==> config.mk <==
export PLATFORM = ihp-sg13g2
export DESIGN_NAME = avr_tx_arbiter
export DESIGN_NICKNAME = d
export VERILOG_FILES = /design/src/rtl/avr_tx_arbiter_pkg.sv /design/src/rtl/avr_tx_arbiter_picker.sv /design/src/rtl/avr_tx_arbiter.sv
export SDC_FILE = /design/constraint.sdc
export NUM_CORES = 1
export LEC_CHECK = 0
export BUFFER_PORTS_ARGS = -buffer_cell sg13g2_buf_2
export CAP_MARGIN = 0
export CORE_MARGIN = 20
export CORE_UTILIZATION = 30
export DETAILED_ROUTE_END_ITERATION = 7
export PLACE_DENSITY = 0.52
export RECOVER_POWER = 25
export SLEW_MARGIN = 20
export SYNTH_ARGS = -nofsm -noshare
export SYNTH_HDL_FRONTEND = slang
export SYNTH_SLANG_ARGS = --single-unit
==> constraint.sdc <==
create_clock -name clk -period 1.2 [get_ports clk]
set_clock_uncertainty 0.05 [all_clocks]
set_input_delay 0.18 -clock clk [delete_from_list [all_inputs] [get_ports clk]]
set_output_delay 0.18 -clock clk [all_outputs]
set_load 0.02 [all_outputs]
==> src/rtl/avr_tx_arbiter_pkg.sv <==
// Shared definitions for the AVR transmit arbiter: FSM state encodings and a width helper.
package avr_tx_arbiter_pkg;

    localparam logic [1:0] ST_IDLE  = 2'd0;
    localparam logic [1:0] ST_SEND  = 2'd1;
    localparam logic [1:0] ST_ISSUE = 2'd2;
    localparam logic [1:0] ST_DRAIN = 2'd3;

    localparam int BURST_W = 8;

    // Index/counter width that never collapses to zero bits for tiny parameter values.
    function automatic int clog2_min1(input int value);
        return (value <= 2) ? 1 : $clog2(value);
    endfunction

endpackage

==> src/rtl/avr_tx_arbiter_picker.sv <==
// Combinational round-robin picker: selects the first requester at or above ptr, wrapping.
module rr_priority_picker
    import avr_tx_arbiter_pkg::*;
#(
    parameter int NUM_REQ = 4,
    parameter int IDX_W   = clog2_min1(NUM_REQ)
)(
    input  logic [NUM_REQ-1:0] req,
    input  logic [IDX_W-1:0]   ptr,
    output logic               found,
    output logic [NUM_REQ-1:0] onehot,
    output logic [IDX_W-1:0]   index
);

    int               cand;
    logic [IDX_W-1:0] cand_idx;

    // Scanning from lowest to highest priority lets the last hit (closest to ptr) win.
    always_comb begin
        found    = 1'b0;
        onehot   = '0;
        index    = '0;
        cand     = 0;
        cand_idx = '0;
        for (int i = NUM_REQ - 1; i >= 0; i--) begin
            cand = int'(ptr) + i;
            if (cand >= NUM_REQ) begin
                cand = cand - NUM_REQ;
            end
            cand_idx = IDX_W'(cand);
            if (req[cand_idx]) begin
                found  = 1'b1;
                onehot = NUM_REQ'(1) << cand_idx;
                index  = cand_idx;
            end
        end
    end

endmodule

==> src/rtl/avr_tx_arbiter.sv <==
// Round-robin arbiter sharing the FPGA->AVR serial_tx channel between NUM_REQ requesters,
// with packet locking, a per-grant burst limit and a stall timeout.
module avr_tx_arbiter
    import avr_tx_arbiter_pkg::*;
#(
    parameter int NUM_REQ     = 4,
    parameter int DATA_W      = 8,
    parameter int MAX_BURST   = 16,
    parameter int HOLD_CYCLES = 1024
)(
    input  logic                      clk,
    input  logic                      rst,
    input  logic [NUM_REQ-1:0]        req_valid,
    input  logic [NUM_REQ*DATA_W-1:0] req_data,
    input  logic [NUM_REQ-1:0]        req_last,
    output logic [NUM_REQ-1:0]        req_ready,
    output logic [NUM_REQ-1:0]        grant,
    output logic [DATA_W-1:0]         tx_data,
    output logic                      new_tx_data,
    input  logic                      tx_busy,
    input  logic                      tx_block,
    output logic                      busy
);

    localparam int IDX_W  = clog2_min1(NUM_REQ);
    localparam int HOLD_W = clog2_min1(HOLD_CYCLES);
    localparam logic [BURST_W-1:0] BURST_LIMIT = BURST_W'(MAX_BURST);
    localparam logic [HOLD_W-1:0]  HOLD_LIMIT  = HOLD_W'(HOLD_CYCLES - 1);

    logic [1:0]         state_q, state_d;
    logic [NUM_REQ-1:0] grant_q, grant_d;
    logic [IDX_W-1:0]   owner_q, owner_d;
    logic [IDX_W-1:0]   rr_ptr_q, rr_ptr_d;
    logic [BURST_W-1:0] burst_cnt_q, burst_cnt_d;
    logic [HOLD_W-1:0]  hold_cnt_q, hold_cnt_d;
    logic [DATA_W-1:0]  tx_data_q, tx_data_d;
    logic               new_tx_data_q, new_tx_data_d;
    logic               last_q, last_d;

    logic               pick_found;
    logic [NUM_REQ-1:0] pick_onehot;
    logic [IDX_W-1:0]   pick_index;

    logic [DATA_W-1:0]  req_bytes [NUM_REQ];
    logic               owner_valid;
    logic               owner_last;
    logic [DATA_W-1:0]  owner_data;
    logic               send_ok;
    logic               accept;
    logic               do_release;
    logic [IDX_W-1:0]   next_ptr;

    rr_priority_picker #(
        .NUM_REQ (NUM_REQ),
        .IDX_W   (IDX_W)
    ) u_picker (
        .req    (req_valid),
        .ptr    (rr_ptr_q),
        .found  (pick_found),
        .onehot (pick_onehot),
        .index  (pick_index)
    );

    always_comb begin
        for (int i = 0; i < NUM_REQ; i++) begin
            req_bytes[i] = req_data[i*DATA_W +: DATA_W];
        end
    end

    assign owner_valid = req_valid[owner_q];
    assign owner_last  = req_last[owner_q];
    assign owner_data  = req_bytes[owner_q];

    // Flow control only gates the handshake; an issued byte always runs to completion.
    assign send_ok   = (state_q == ST_SEND) && !tx_busy && !tx_block;
    assign accept    = send_ok && owner_valid;
    assign req_ready = send_ok ? grant_q : '0;
    assign next_ptr  = (int'(owner_q) == NUM_REQ - 1) ? '0 : owner_q + 1'b1;

    always_comb begin
        state_d       = state_q;
        grant_d       = grant_q;
        owner_d       = owner_q;
        rr_ptr_d      = rr_ptr_q;
        burst_cnt_d   = burst_cnt_q;
        hold_cnt_d    = hold_cnt_q;
        tx_data_d     = tx_data_q;
        new_tx_data_d = 1'b0;
        last_d        = last_q;
        do_release    = 1'b0;

        case (state_q)
            ST_IDLE: begin
                if (pick_found) begin
                    grant_d     = pick_onehot;
                    owner_d     = pick_index;
                    burst_cnt_d = '0;
                    hold_cnt_d  = '0;
                    state_d     = ST_SEND;
                end
            end
            ST_SEND: begin
                if (accept) begin
                    tx_data_d     = owner_data;
                    new_tx_data_d = 1'b1;
                    last_d        = owner_last;
                    burst_cnt_d   = burst_cnt_q + 1'b1;
                    hold_cnt_d    = '0;
                    state_d       = ST_ISSUE;
                end else if (!owner_valid) begin
                    if (hold_cnt_q == HOLD_LIMIT) begin
                        do_release = 1'b1;
                    end else begin
                        hold_cnt_d = hold_cnt_q + 1'b1;
                    end
                end
            end
            // serial_tx only raises busy the cycle after the start pulse, so skip one cycle.
            ST_ISSUE: begin
                state_d = ST_DRAIN;
            end
            ST_DRAIN: begin
                if (!tx_busy) begin
                    if (last_q || (burst_cnt_q == BURST_LIMIT)) begin
                        do_release = 1'b1;
                    end else begin
                        state_d = ST_SEND;
                    end
                end
            end
            default: begin
                state_d = ST_IDLE;
            end
        endcase

        if (do_release) begin
            grant_d  = '0;
            rr_ptr_d = next_ptr;
            state_d  = ST_IDLE;
        end
    end

    always_ff @(posedge clk) begin
        if (rst) begin
            state_q       <= ST_IDLE;
            grant_q       <= '0;
            owner_q       <= '0;
            rr_ptr_q      <= '0;
            burst_cnt_q   <= '0;
            hold_cnt_q    <= '0;
            tx_data_q     <= '0;
            new_tx_data_q <= 1'b0;
            last_q        <= 1'b0;
        end else begin
            state_q       <= state_d;
            grant_q       <= grant_d;
            owner_q       <= owner_d;
            rr_ptr_q      <= rr_ptr_d;
            burst_cnt_q   <= burst_cnt_d;
            hold_cnt_q    <= hold_cnt_d;
            tx_data_q     <= tx_data_d;
            new_tx_data_q <= new_tx_data_d;
            last_q        <= last_d;
        end
    end

    assign grant       = grant_q;
    assign tx_data     = tx_data_q;
    assign new_tx_data = new_tx_data_q;
    assign busy        = (state_q != ST_IDLE);

endmodule
**After elaboration in Yosys (flattened, before gate mapping)**

Index checks and enable logic that the tools add are counted.

- Bits in registers: 38
- Logic and storage cells: 116
- Output and inout bits: 18
- Input port bits: 44

- Eq/ne operators: 12
- Reductions and logical operators: 16
- Shift operators: 4
- Bitwise operators: 2
- Magnitude comparators: 10
- Muxes and demuxes: 53
- Add/sub/neg operators: 10

Operators by type and width:

| operator | count |
|---|---|
| 10-bit two-way mux | 4 |
| 8-bit two-way mux | 4 |
| 2-bit two-way mux | 13 |
| 4-bit two-way mux | 5 |
| 10-bit case mux with 2 select lines | 1 |
| 8-bit binary-select mux with 2-bit select | 1 |
| 1-bit two-way mux | 16 |
| 8-bit case mux with 2 select lines | 1 |
| 1-bit by 2-bit left shift with 4-bit output, first input constant | 4 |
| 2-bit by 3-bit < comparator with 1-bit output, second input constant | 5 |
| 1-bit binary-select mux with 2-bit select | 6 |
| 3-bit greater-or-equal comparator, second input constant | 4 |
| 10-bit by 1-bit adder with 10-bit output, second input constant | 1 |
| 10-bit == test, second input constant | 1 |
| 8-bit by 1-bit adder with 8-bit output, second input constant | 1 |
| 8-bit by 5-bit == test with 1-bit output, second input constant | 1 |
| 2-bit != test, second input constant | 4 |
| 2-bit case mux with 4 select lines | 1 |
| 4-bit AND reduction | 2 |
| 2-bit by 1-bit subtractor with 2-bit output, second input constant | 4 |
| 2-bit by 2-bit adder with 3-bit output, second input constant | 2 |
| 3-bit != test, second input constant | 2 |
| 2-bit by 1-bit == test with 1-bit output, second input constant | 2 |
| 2-bit == test, second input constant | 2 |
| 14 further kinds | 20 |

**Logic depth before layout (Yosys ltp)**

Gate-level depths: netlist of run 1.

- Word-level depth: 11
- Mapped depth: 7
- Mapped depth without buffers: 5

**By module**

A second synthesis of run 1 with hierarchy kept.

- Cell total of the unflattened synthesis: 267
- Area total of the unflattened synthesis: 4318.2 um^2

By module, submodules not included:

| module | seq. area each (um^2) | instances | cells an instance | area each (um^2) |
|---|---|---|---|---|
| avr_tx_arbiter | 1861.6 | 1 | 234 | 4009.7 |
| rr_priority_picker | 0.0 | 1 | 33 | 308.4 |

**Worst setup path before layout of run 1**

No wires, ideal clock.

- Path kind: register to register
- Start: register owner_q[0]
- End: register burst_cnt_q[3]
- Library setup time: 0.121 ns
- Path buffers: 2
- Period minus slack after synthesis: 1.241 ns
- Required time: 1.029 ns
- Slack: -0.041 ns
- Stages on the path, launching flop included: 8
- Data arrival time: 1.069 ns
- Path through: dfrbpq_1 > buf_8 > mux4_1 > and3_2 > buf_8 > nand4_1 > xor2_1 > nor2_1

- Longest elaborated chain between the ends: 5

Ends and longest elaborated chain:

| item | line | text |
|---|---|---|
| from (decl) | avr_tx_arbiter.sv:32 | `logic [IDX_W-1:0] owner_q, owner_d;` |
| from (signal assigned) | avr_tx_arbiter.sv:157 | `owner_q <= owner_d;` |
| 1-bit binary-select mux with 2-bit select | avr_tx_arbiter.sv:70 | `assign owner_valid = req_valid[owner_q];` |
| 1-bit two-way mux (not written as such) | avr_tx_arbiter.sv:70 |  |
| 1-bit logical AND | avr_tx_arbiter.sv:76 | `assign accept = send_ok && owner_valid;` |
| 2-bit != test (no line) | n/a |  |
| 3-bit AND reduction (no line) | n/a |  |
| to (signal assigned) | avr_tx_arbiter.sv:159 | `burst_cnt_q <= burst_cnt_d;` |
| to (decl) | avr_tx_arbiter.sv:34 | `logic [BURST_W-1:0] burst_cnt_q, burst_cnt_d;` |

No other way between the ends. The select of a mux whose other input is x is not followed.
A chain may end at the register's enable or synchronous reset.

**Final worst setup path of run 1**

- Start: register owner_q[0]
- End: register burst_cnt_q[2]

The elaborated chain is that of the path after synthesis.

==> results of run 1 <==
==> stage by stage <==
stage                     cells  instance area [um^2]
final                       427                  5740
after global routing        427                  5740
after CTS                   423                  5560
after detailed placement    407                  5350
after global placement      407                  5350
after floorplan             304                  4490
==> flip-flops by register name, indices dropped and copies added (netlist names) <==
signal	cells
burst_cnt_q	8
grant	4
hold_cnt_q	10
last_q	1
new_tx_data	1
owner_q	2
rr_ptr_q	2
state_q	2
tx_data	8
==> power by group through the flow <==
stage | Combinational (mW) | Clock (mW) | Sequential, mW
3_3_place_gp | 0.295 | 0 | 1.77
4_1_cts | 0.308 | 0.601 | 1.75
3_5_place_dp | 0.298 | 0 | 1.77
2_1_floorplan | 0.167 | 0 | 1.78
6_report | 0.322 | 0.576 | 1.75
5_1_grt | 0.353 | 0.659 | 1.75
==> cell usage in the layout, fill, tap and decap left out, types with 8 or more instances in the layout <==
cell type,n
sg13g2_nor2_1,24
sg13g2_inv_1,18
sg13g2_buf_8,8
sg13g2_o21ai_1,12
sg13g2_nor3_1,9
sg13g2_buf_4,11
sg13g2_nand2_1,30
sg13g2_mux4_1,10
sg13g2_buf_2,65
sg13g2_nand3_1,10
sg13g2_buf_1,55
sg13g2_a21oi_1,33
sg13g2_dfrbpq_1,36
sg13g2_tiehi,38
==> worst max path at each step <==
stage	from	endpoint	slack, ps	cells after the start
2_1_floorplan	owner_q[0]	burst_cnt_q[3]	-10	7
3_3_place_gp	req_valid[1]	hold_cnt_q[2]	-60	7
3_5_place_dp	req_valid[0]	grant[3]	-90	8
4_1_cts	owner_q[0]	burst_cnt_q[5]	-10	6
5_1_grt	owner_q[0]	burst_cnt_q[2]	-90	6
6_report	owner_q[0]	burst_cnt_q[2]	-40	6
==> kinds of logic (layout without fill, tap and decap cells) <==
logic type | Yosys count | count (layout) | synth area share (%)
and+or+nand+nor | 119 | 119 | 24.6
muxes | 12 | 12 | 9.88
other | 1 | 38 | 0.172
DFF | 38 | 38 | 44.1
AOI/OAI and AO/OA | 57 | 57 | 12.7
xor gates and xnor gates | 6 | 6 | 2.06
buffers and inverters | 34 | 157 | 6.45
==> per-layer routing <==
metal	vias up	global-route usage [%]
Metal4	0	0
Metal5	-	0
Metal1	1257	-
Metal3	37	7.88
Metal2	950	13.1
==> worst reg2reg max path: cells and delay by family (launching register included) <==
kind / cells / stage delay (ps)
AND/OR/NAND/NOR: 3 / 380
multiplexers: 1 / 280
flip-flops: 1 / 190
XOR/XNOR: 1 / 120
buffers and inverters: 1 / 100
==> what timing repair did <==
action                                  4_1_cts  5_1_grt
pin swaps                                     7       12
setup buffers                                 5        4
endpoints found under the setup margin       32       40
gates resized for setup                       6       24
==> layout make-up <==
| class | count | area share, % |
|---|---|---|
| clock buffer | 9 | 2.28 |
| sequential | 38 | 32.5 |
| inverter | 16 | 1.52 |
| timing repair buffer | 130 | 21.0 |
| tie | 38 | 4.81 |
| multi-input combinational | 194 | 37.7 |
| clock inverter | 2 | 0.190 |
==> results_dict.tcl, run 1 <==
set metrics [dict create \
    outcome "finished, violations left" \
    failing_checks "setup timing" \
    synthDistinctLibCells 32 \
    first_iter_violations 90 \
    n_antenna_cell 0 \
    cts_inserted_buffers 9 \
    path_delay_family "simple AND/OR/NAND/NOR gates" \
    ctsLongestPathBuffers 2 \
    metal3_length_mm 3.94 \
    floorplan.initialDensity_pct 31.5 \
    core_um2 13400 \
    path_clk_slew_ps 40 \
    placement_rows 30 \
    drv_fanout 0 \
    grt.overflow.total 0 \
    setup.worst_path.start_class "register" \
    drc_errors 0 \
    setup_viol_count_final 7 \
    dieHeight_um 159 \
    routedWlPerCell_um 21.8 \
    switching_share_pct 17.6 \
    place_hpwl_mm 7.47 \
    postRouteAntennaNets 0 \
    crit_buf_inv 1 \
    nets 471 \
    avgSynthCellArea_um2 15.8 \
    final_max_slew_viol_count 0 \
    areaGrowthSynthToFinish_pct 35.9 \
    preCtsSetupSlack_ps -93.8 \
    drt-total-wl_mm 9.29 \
    ff_latch_area_um2 1870 \
    port-buffer-count 61 \
    average_vias_per_placed_instance 5.26 \
    power.internal_mw 2.19 \
    leakage_nw 498 \
    yosysTopAreaCellShare_pct 44.1 \
    yosys_register_bits 38 \
    finalSetupTns_ps -105 \
    antenna_found_initial 0 \
    synth_flop_type "sg13g2_dfrbpq_1" \
    p_switching_uw 466 \
    grt_usage_pct 5.09 \
    grt_pass1_wl_mm 14.5 \
    dr.pass1.iters 4 \
    grt_setup_unrepaired "yes" \
    post_synth_main_area_contributors "sg13g2_dfrbpq_1 44%, sg13g2_mux4_1 9.0%, sg13g2_a21oi_1 8.2%, sg13g2_nand2_1 5.3%, sg13g2_nor2_1 4.3%" \
    netlist.top_cell.by_area "sg13g2_dfrbpq_1" \
    rr_startpoint "owner_q[0]" \
    finalCritPeriodShare_pct 104 \
    p_clk_share_pct 21.7 \
    max_clock_freq_mhz 805 \
    proportion_of_layout_cells_with_a_drive_suffix_above_1_pct 23.9 \
    dr.max_layer_used "Metal4" \
    fillerInstances 870 \
    max_slew.worst_pin.slew_ps 283 \
    post-route-util_pct 42.8 \
    metal2_length_mm 5.24 \
    worst_hold_slack_ps 152 \
    report.power.total_mw 2.65 \
    ctsRootBufferMaster "sg13g2_buf_4" \
    timing.hold.worst.start "rst" \
    reg2reg_slack_ps -40 \
    dieWidth_um 159 \
    reg2reg_to "burst_cnt_q[2]" \
    post_synth_instance_area_um2 4220 \
    grt_max_degree 9 \
    floorplan.tapcells 0 \
    pin_count 62 \
    power.combinational.fraction_pct 12.1 \
    share_seq_of_total_power_pct 66.2 \
    gp_congestion 0.538 \
    ys_top_cells_by_count "38 x sg13g2_a21oi_1, 38 x sg13g2_dfrbpq_1, 31 x sg13g2_nand2_1, 25 x sg13g2_nor2_1, 16 x sg13g2_inv_1" \
    vias 2244 \
    max-slew-margin-rel_pct 88.7 \
    fin_crit_ps 1240 \
    finalWorstSetupSlack_ps -42.6 \
    grt_pass1_vias 2339 \
    yosys_warnings 1 \
    max_stage_delay_ps 280 \
    critPathRequiredTime_ps 1260 \
    timing.critical_path.cells "mux4_1, and3_2, buf_1, nand3_1, xor2_1, nor2_1" \
    hold_path_class "in -> reg" \
    metal4_wirelength_um 114 \
    cts.hold.buffers_added 0 \
    design.die.area_um2 25200 \
    postSynthCellCount 267 \
    cts_tree "done" \
    hold_depth 3 \
    worstPathArrival_ps 1300 \
    timing.max_cap.violations 0 \
    synth-seq-area-share_pct 44.1 \
    timing_hold_violations_final 0 \
    worstSetupEndpointType "register" \
    pwr_density_cell_nw_per_um2 462 \
    worst-setup-path-type "reg -> reg" \
    vdd_drop_max_uv 6040 \
    worst-r2r-cell-count 6 \
    worst-path-max-fanout 8 \
    holdPathEnd "owner_q[1]" \
    clock_tree.htree_level_count 3 \
    timing.critical_path.slowest_stage_cell "sg13g2_mux4_1" \
    clkSinkCount 38 \
    multiInputGateArea_um2 2160 \
    insertion_delay_ps 230 \
]
Note: power is estimated with default switching activity, not from simulation.
==> run 2: changes to the inputs <==
- PLACE_DENSITY: 0.52 -> 0.6
- clock period: 1.2 -> 1.12 ns (I/O delays scaled with it)
==> results_dict.tcl, run 2 (synthesis results as in run 1) <==
set metrics [dict create \
    pin_count 62 \
    placement_rows 30 \
    nets 482 \
    place_hpwl_mm 7.40 \
    grt_setup_unrepaired "yes" \
    insertion_delay_ps 230 \
    floorplan.tapcells 0 \
    cts.hold.buffers_added 0 \
    dieHeight_um 159 \
    worstPathArrival_ps 1290 \
    core_um2 13400 \
    post_dp_cell_area_um2 5410 \
    timing.critical_path.cells "mux4_1, and3_2, or3_1, buf_8, a22oi_1" \
    vdd_drop_max_uv 6780 \
    pwr_density_cell_nw_per_um2 479 \
    drv_fanout 0 \
    finish.cell_count_without_fillers 438 \
    report.power.total_mw 2.88 \
    grt_pass1_vias 2433 \
    timing.critical_path.slowest_stage_cell "sg13g2_mux4_1" \
    max-slew-margin-rel_pct 89.5 \
    top_register "hold_cnt_q" \
    path_clk_slew_ps 40 \
    design.die.area_um2 25200 \
    cts_inserted_buffers 9 \
    floorplan.initialDensity_pct 31.5 \
    grt.overflow.total 0 \
    max_stage_delay_ps 270 \
    proportion_of_layout_cells_with_a_drive_suffix_above_1_pct 31.3 \
    worst-setup-path-type "reg -> reg" \
    post-route-util_pct 45.0 \
    critPathRequiredTime_ps 1170 \
    dieWidth_um 159 \
    port-buffer-count 61 \
    final_common_cell "sg13g2_buf_2" \
    areaGrowthSynthToFinish_pct 42.6 \
    finalWorstSetupSlack_ps -118 \
    failing_checks "setup timing" \
    path_delay_family "simple AND/OR/NAND/NOR gates" \
    cp.depth 5 \
    worst-path-max-fanout 8 \
    ctsLongestPathBuffers 2 \
    gp_congestion 0.555 \
    n_antenna_cell 0 \
    first_iter_violations 141 \
    placed_cells_incl_taps 416 \
    finalCritPeriodShare_pct 110 \
    max_slew.worst_pin.slew_ps 262 \
    setup_viol_count_final 38 \
    crit_buf_inv 1 \
    grt_max_degree 9 \
    timing_hold_violations_final 0 \
    dr.pass1.iters 4 \
    postRouteAntennaNets 0 \
    average_vias_per_placed_instance 5.33 \
    final_max_slew_viol_count 0 \
    worstSetupEndpointType "register" \
    cts_tree "done" \
    preCtsSetupSlack_ps -184 \
    routedWlPerCell_um 22.0 \
    worst-r2r-cell-count 5 \
    vias 2335 \
    fin_crit_ps 1240 \
    clock_tree.htree_level_count 3 \
    worst_hold_slack_ps 109 \
    hold_path_class "in -> reg" \
    drc_errors 0 \
    antenna_found_initial 0 \
    grt_pass1_wl_mm 14.9 \
    leakage_nw 484 \
    max_clock_freq_mhz 808 \
    grt_usage_pct 5.20 \
    ctsRootBufferMaster "sg13g2_buf_4" \
    mostFrequentLayoutCells "68 x sg13g2_buf_2, 59 x sg13g2_buf_1, 38 x sg13g2_tiehi" \
    drt-total-wl_mm 9.62 \
    outcome "finished, violations left" \
    postLayoutCellArea_um2 6020 \
    setup.worst_path.start_class "register" \
    clkSinkCount 38 \
    hold_depth 3 \
    finalSetupTns_ps -2140 \
    largest_reg_flops 10 \
    timing.max_cap.violations 0 \
]
run 2: changes by cell type in the layout (fill, tap and decap cells not counted), sizes merged:
cell  before  now
buf      139  150
run 2: final timing paths:
check | start | end | slack (ps)
min reg2reg | tx_data[1] | tx_data[1] | 250
max | owner_q[0] | hold_cnt_q[2] | -120
min | rst | owner_q[1] | 110
max reg2reg | owner_q[0] | hold_cnt_q[2] | -120
run 2: worst register-to-register path, stage by stage (launching register included):
cell             delay, ps
sg13g2_dfrbpq_2        200
sg13g2_mux4_1          270
sg13g2_and3_2          170
sg13g2_or3_1           220
sg13g2_buf_8           110
sg13g2_a22oi_1          90
run 2: report_power, final:
| group | internal, mW | switching [mW] |
|---|---|---|
| Clock | 0.300 | 0.322 |
| Sequential | 1.87 | 0.0121 |
| Combinational | 0.195 | 0.183 |
| Total | 2.36 | 0.517 |
run 2: layout make-up:
type / instances / area (um^2)
fillers: 866 / 7370
multi-input cells: 194 / 2280
flip-flops and latches: 38 / 1870
repair buffers: 141 / 1370
tie cells: 38 / 276
clock buffers: 9 / 131
inverters: 16 / 87.1
clock inverters: 2 / 10.9
run 2: routing by layer:
metal | track usage [%] | wire (um)
Metal3 | 7.75 | 3680
Metal2 | 13.8 | 5710
Metal4 | 0 | 229
Metal5 | 0 | 0
run 2: repair_timing:
item / CTS / global route
resized for setup: 18 / 50
endpoints found under the setup margin: 41 / 43
setup buffers: 7 / 6
pin swaps: 11 / 21
endpoints found under the hold margin: 0 / 0
==> run 3: changes to the inputs <==
- PLACE_DENSITY: 0.6 -> default
==> results_dict.tcl, run 3 (synthesis results as in run 1) <==
set metrics [dict create \
    hold_path_class "in -> reg" \
    timing.critical_path.cells "mux4_1, buf_8, nor4_1, or3_1, buf_8, a22oi_1" \
    max_clock_freq_mhz 822 \
    cts_inserted_buffers 9 \
    max-slew-margin-rel_pct 89.6 \
    drv_fanout 0 \
    cts_tree "done" \
    grt_max_degree 9 \
    vdd_drop_max_uv 3880 \
    timing_hold_violations_final 0 \
    failing_checks "setup timing" \
    preCtsSetupSlack_ps -107 \
    pwr_density_cell_nw_per_um2 475 \
    final_common_cell "sg13g2_buf_2" \
    clkSinkCount 38 \
    cts.hold.buffers_added 0 \
    dieHeight_um 159 \
    reg2reg_to "hold_cnt_q[7]" \
    critPathRequiredTime_ps 1180 \
    routedWlPerCell_um 22.5 \
    first_iter_violations 157 \
    setup_viol_count_final 30 \
    power.combinational.fraction_pct 13.9 \
    place_hpwl_mm 7.59 \
    n_antenna_cell 0 \
    p_switching_uw 510 \
    hold_depth 3 \
    dr.pass1.iters 4 \
    antenna_found_initial 0 \
    average_vias_per_placed_instance 5.45 \
    power.internal_mw 2.38 \
    grt.overflow.total 0 \
    setup.worst_path.start_class "register" \
    path_clk_slew_ps 40 \
    finish.cell_count_without_fillers 436 \
    grt_pass1_wl_mm 14.9 \
    gp_congestion 0.504 \
    final_max_slew_viol_count 0 \
    grt_pass1_vias 2367 \
    ctsRootBufferMaster "sg13g2_buf_4" \
    areaGrowthSynthToFinish_pct 44.3 \
    holdPathEnd "burst_cnt_q[0]" \
    floorplan.initialDensity_pct 31.5 \
    outcome "finished, violations left" \
    max_stage_delay_ps 280 \
    worst-path-max-fanout 5 \
    proportion_of_layout_cells_with_a_drive_suffix_above_1_pct 31.7 \
    reg2reg_slack_ps -100 \
    crit_buf_inv 2 \
    switching_share_pct 17.6 \
    worst-setup-path-type "reg -> reg" \
    drc_errors 0 \
    fin_crit_ps 1220 \
    report.power.total_mw 2.89 \
    timing.critical_path.slowest_stage_cell "sg13g2_mux4_1" \
    design.die.area_um2 25200 \
    post-route-util_pct 45.5 \
    timing.hold.worst.start "rst" \
    port-buffer-count 61 \
    worstPathArrival_ps 1270 \
    dieWidth_um 159 \
    pin_count 62 \
    clock_tree.htree_level_count 3 \
    ctsLongestPathBuffers 2 \
    grt_setup_unrepaired "yes" \
    p_clk_share_pct 21.1 \
    timing.critical_path.mode_cell "sg13g2_buf_8" \
    max_slew.worst_pin.slew_ps 261 \
    drt-total-wl_mm 9.83 \
    finalWorstSetupSlack_ps -96.1 \
    grt_usage_pct 5.25 \
    worst-r2r-cell-count 6 \
    rr_startpoint "owner_q[0]" \
    core_um2 13400 \
    top_register "hold_cnt_q" \
    insertion_delay_ps 230 \
    nets 480 \
    leakage_nw 485 \
    worstSetupEndpointType "register" \
    floorplan.tapcells 0 \
    vias 2376 \
    share_seq_of_total_power_pct 65.0 \
    placement_rows 30 \
    path_delay_family "simple AND/OR/NAND/NOR gates" \
    postRouteAntennaNets 0 \
    mostFrequentLayoutCells "64 x sg13g2_buf_2, 56 x sg13g2_buf_1, 38 x sg13g2_tiehi" \
    placed_cells_incl_taps 412 \
    largest_reg_flops 10 \
    finalCritPeriodShare_pct 109 \
    timing.max_cap.violations 0 \
]
-- run 3: cell count changes in the layout (fill, tap and decap cells not counted), sizes merged --
cell | before | now
buf | 150 | 148
-- run 3: worst max-delay path by stage --
stage	cells past startpoint	slack [ps]	from	end
floorplan	7	-90	owner_q[0]	burst_cnt_q[3]
global placement	7	-80	req_valid[3]	tx_data[5]
detailed placement	8	-110	req_valid[3]	hold_cnt_q[1]
CTS	5	-70	state_q[0]	req_ready[2]
global route	5	-150	owner_q[0]	rr_ptr_q[0]
finish	6	-100	owner_q[0]	hold_cnt_q[7]
-- run 3: through the flow --
stage          instance area (um^2)  TNS, ps  hold slack, ps
2_1_floorplan                  4550     -870             228
3_3_place_gp                   5430    -2090             239
3_5_place_dp                   5430    -2730             242
4_1_cts                        5750    -1120             113
5_1_grt                        6090    -3970             126
6_report                       6090    -1770             137
-- run 3: cell type report --
class                           instances  area, um^2
Timing Repair Buffer                  139        1440
Sequential cell                        38        1870
Inverter                               16        87.1
Fill cell                             841        7300
Clock inverter                          2        10.9
Tie cell                               38         276
Multi-Input combinational cell        194        2280
Clock buffer                            9         131
-- run 3: power by group through the flow --
stage / logic [mW] / registers [mW] / clock network (mW)
6_report: 0.401 / 1.88 / 0.610
5_1_grt: 0.434 / 1.88 / 0.690
4_1_cts: 0.347 / 1.88 / 0.633
3_5_place_dp: 0.329 / 1.90 / 0
3_3_place_gp: 0.326 / 1.90 / 0
2_1_floorplan: 0.187 / 1.91 / 0
-- run 3: timing repair --
item / 4_1_cts / 5_1_grt
resized for setup: 19 / 50
setup buffers: 10 / 4
pin swaps: 8 / 22
endpoints found under the setup margin: 35 / 41
endpoints found under the hold margin: 0 / 0
-- run 3: worst register-to-register path: stages (launching register included) --
cell and delay (ps):
sg13g2_dfrbpq_2 200, sg13g2_mux4_1 280, sg13g2_buf_8 110, sg13g2_nor4_1 140, sg13g2_or3_1 160, sg13g2_buf_8 100, sg13g2_a22oi_1 60
-- run 3: per-layer routing --
layer / track usage (%) / wire length (um) / vias up
Metal1: - / - / 1278
Metal2: 14.7 / 6010 / 1030
Metal3: 7.23 / 3490 / 68
Metal4: 0 / 330 / 0
Metal5: 0 / 0 / -
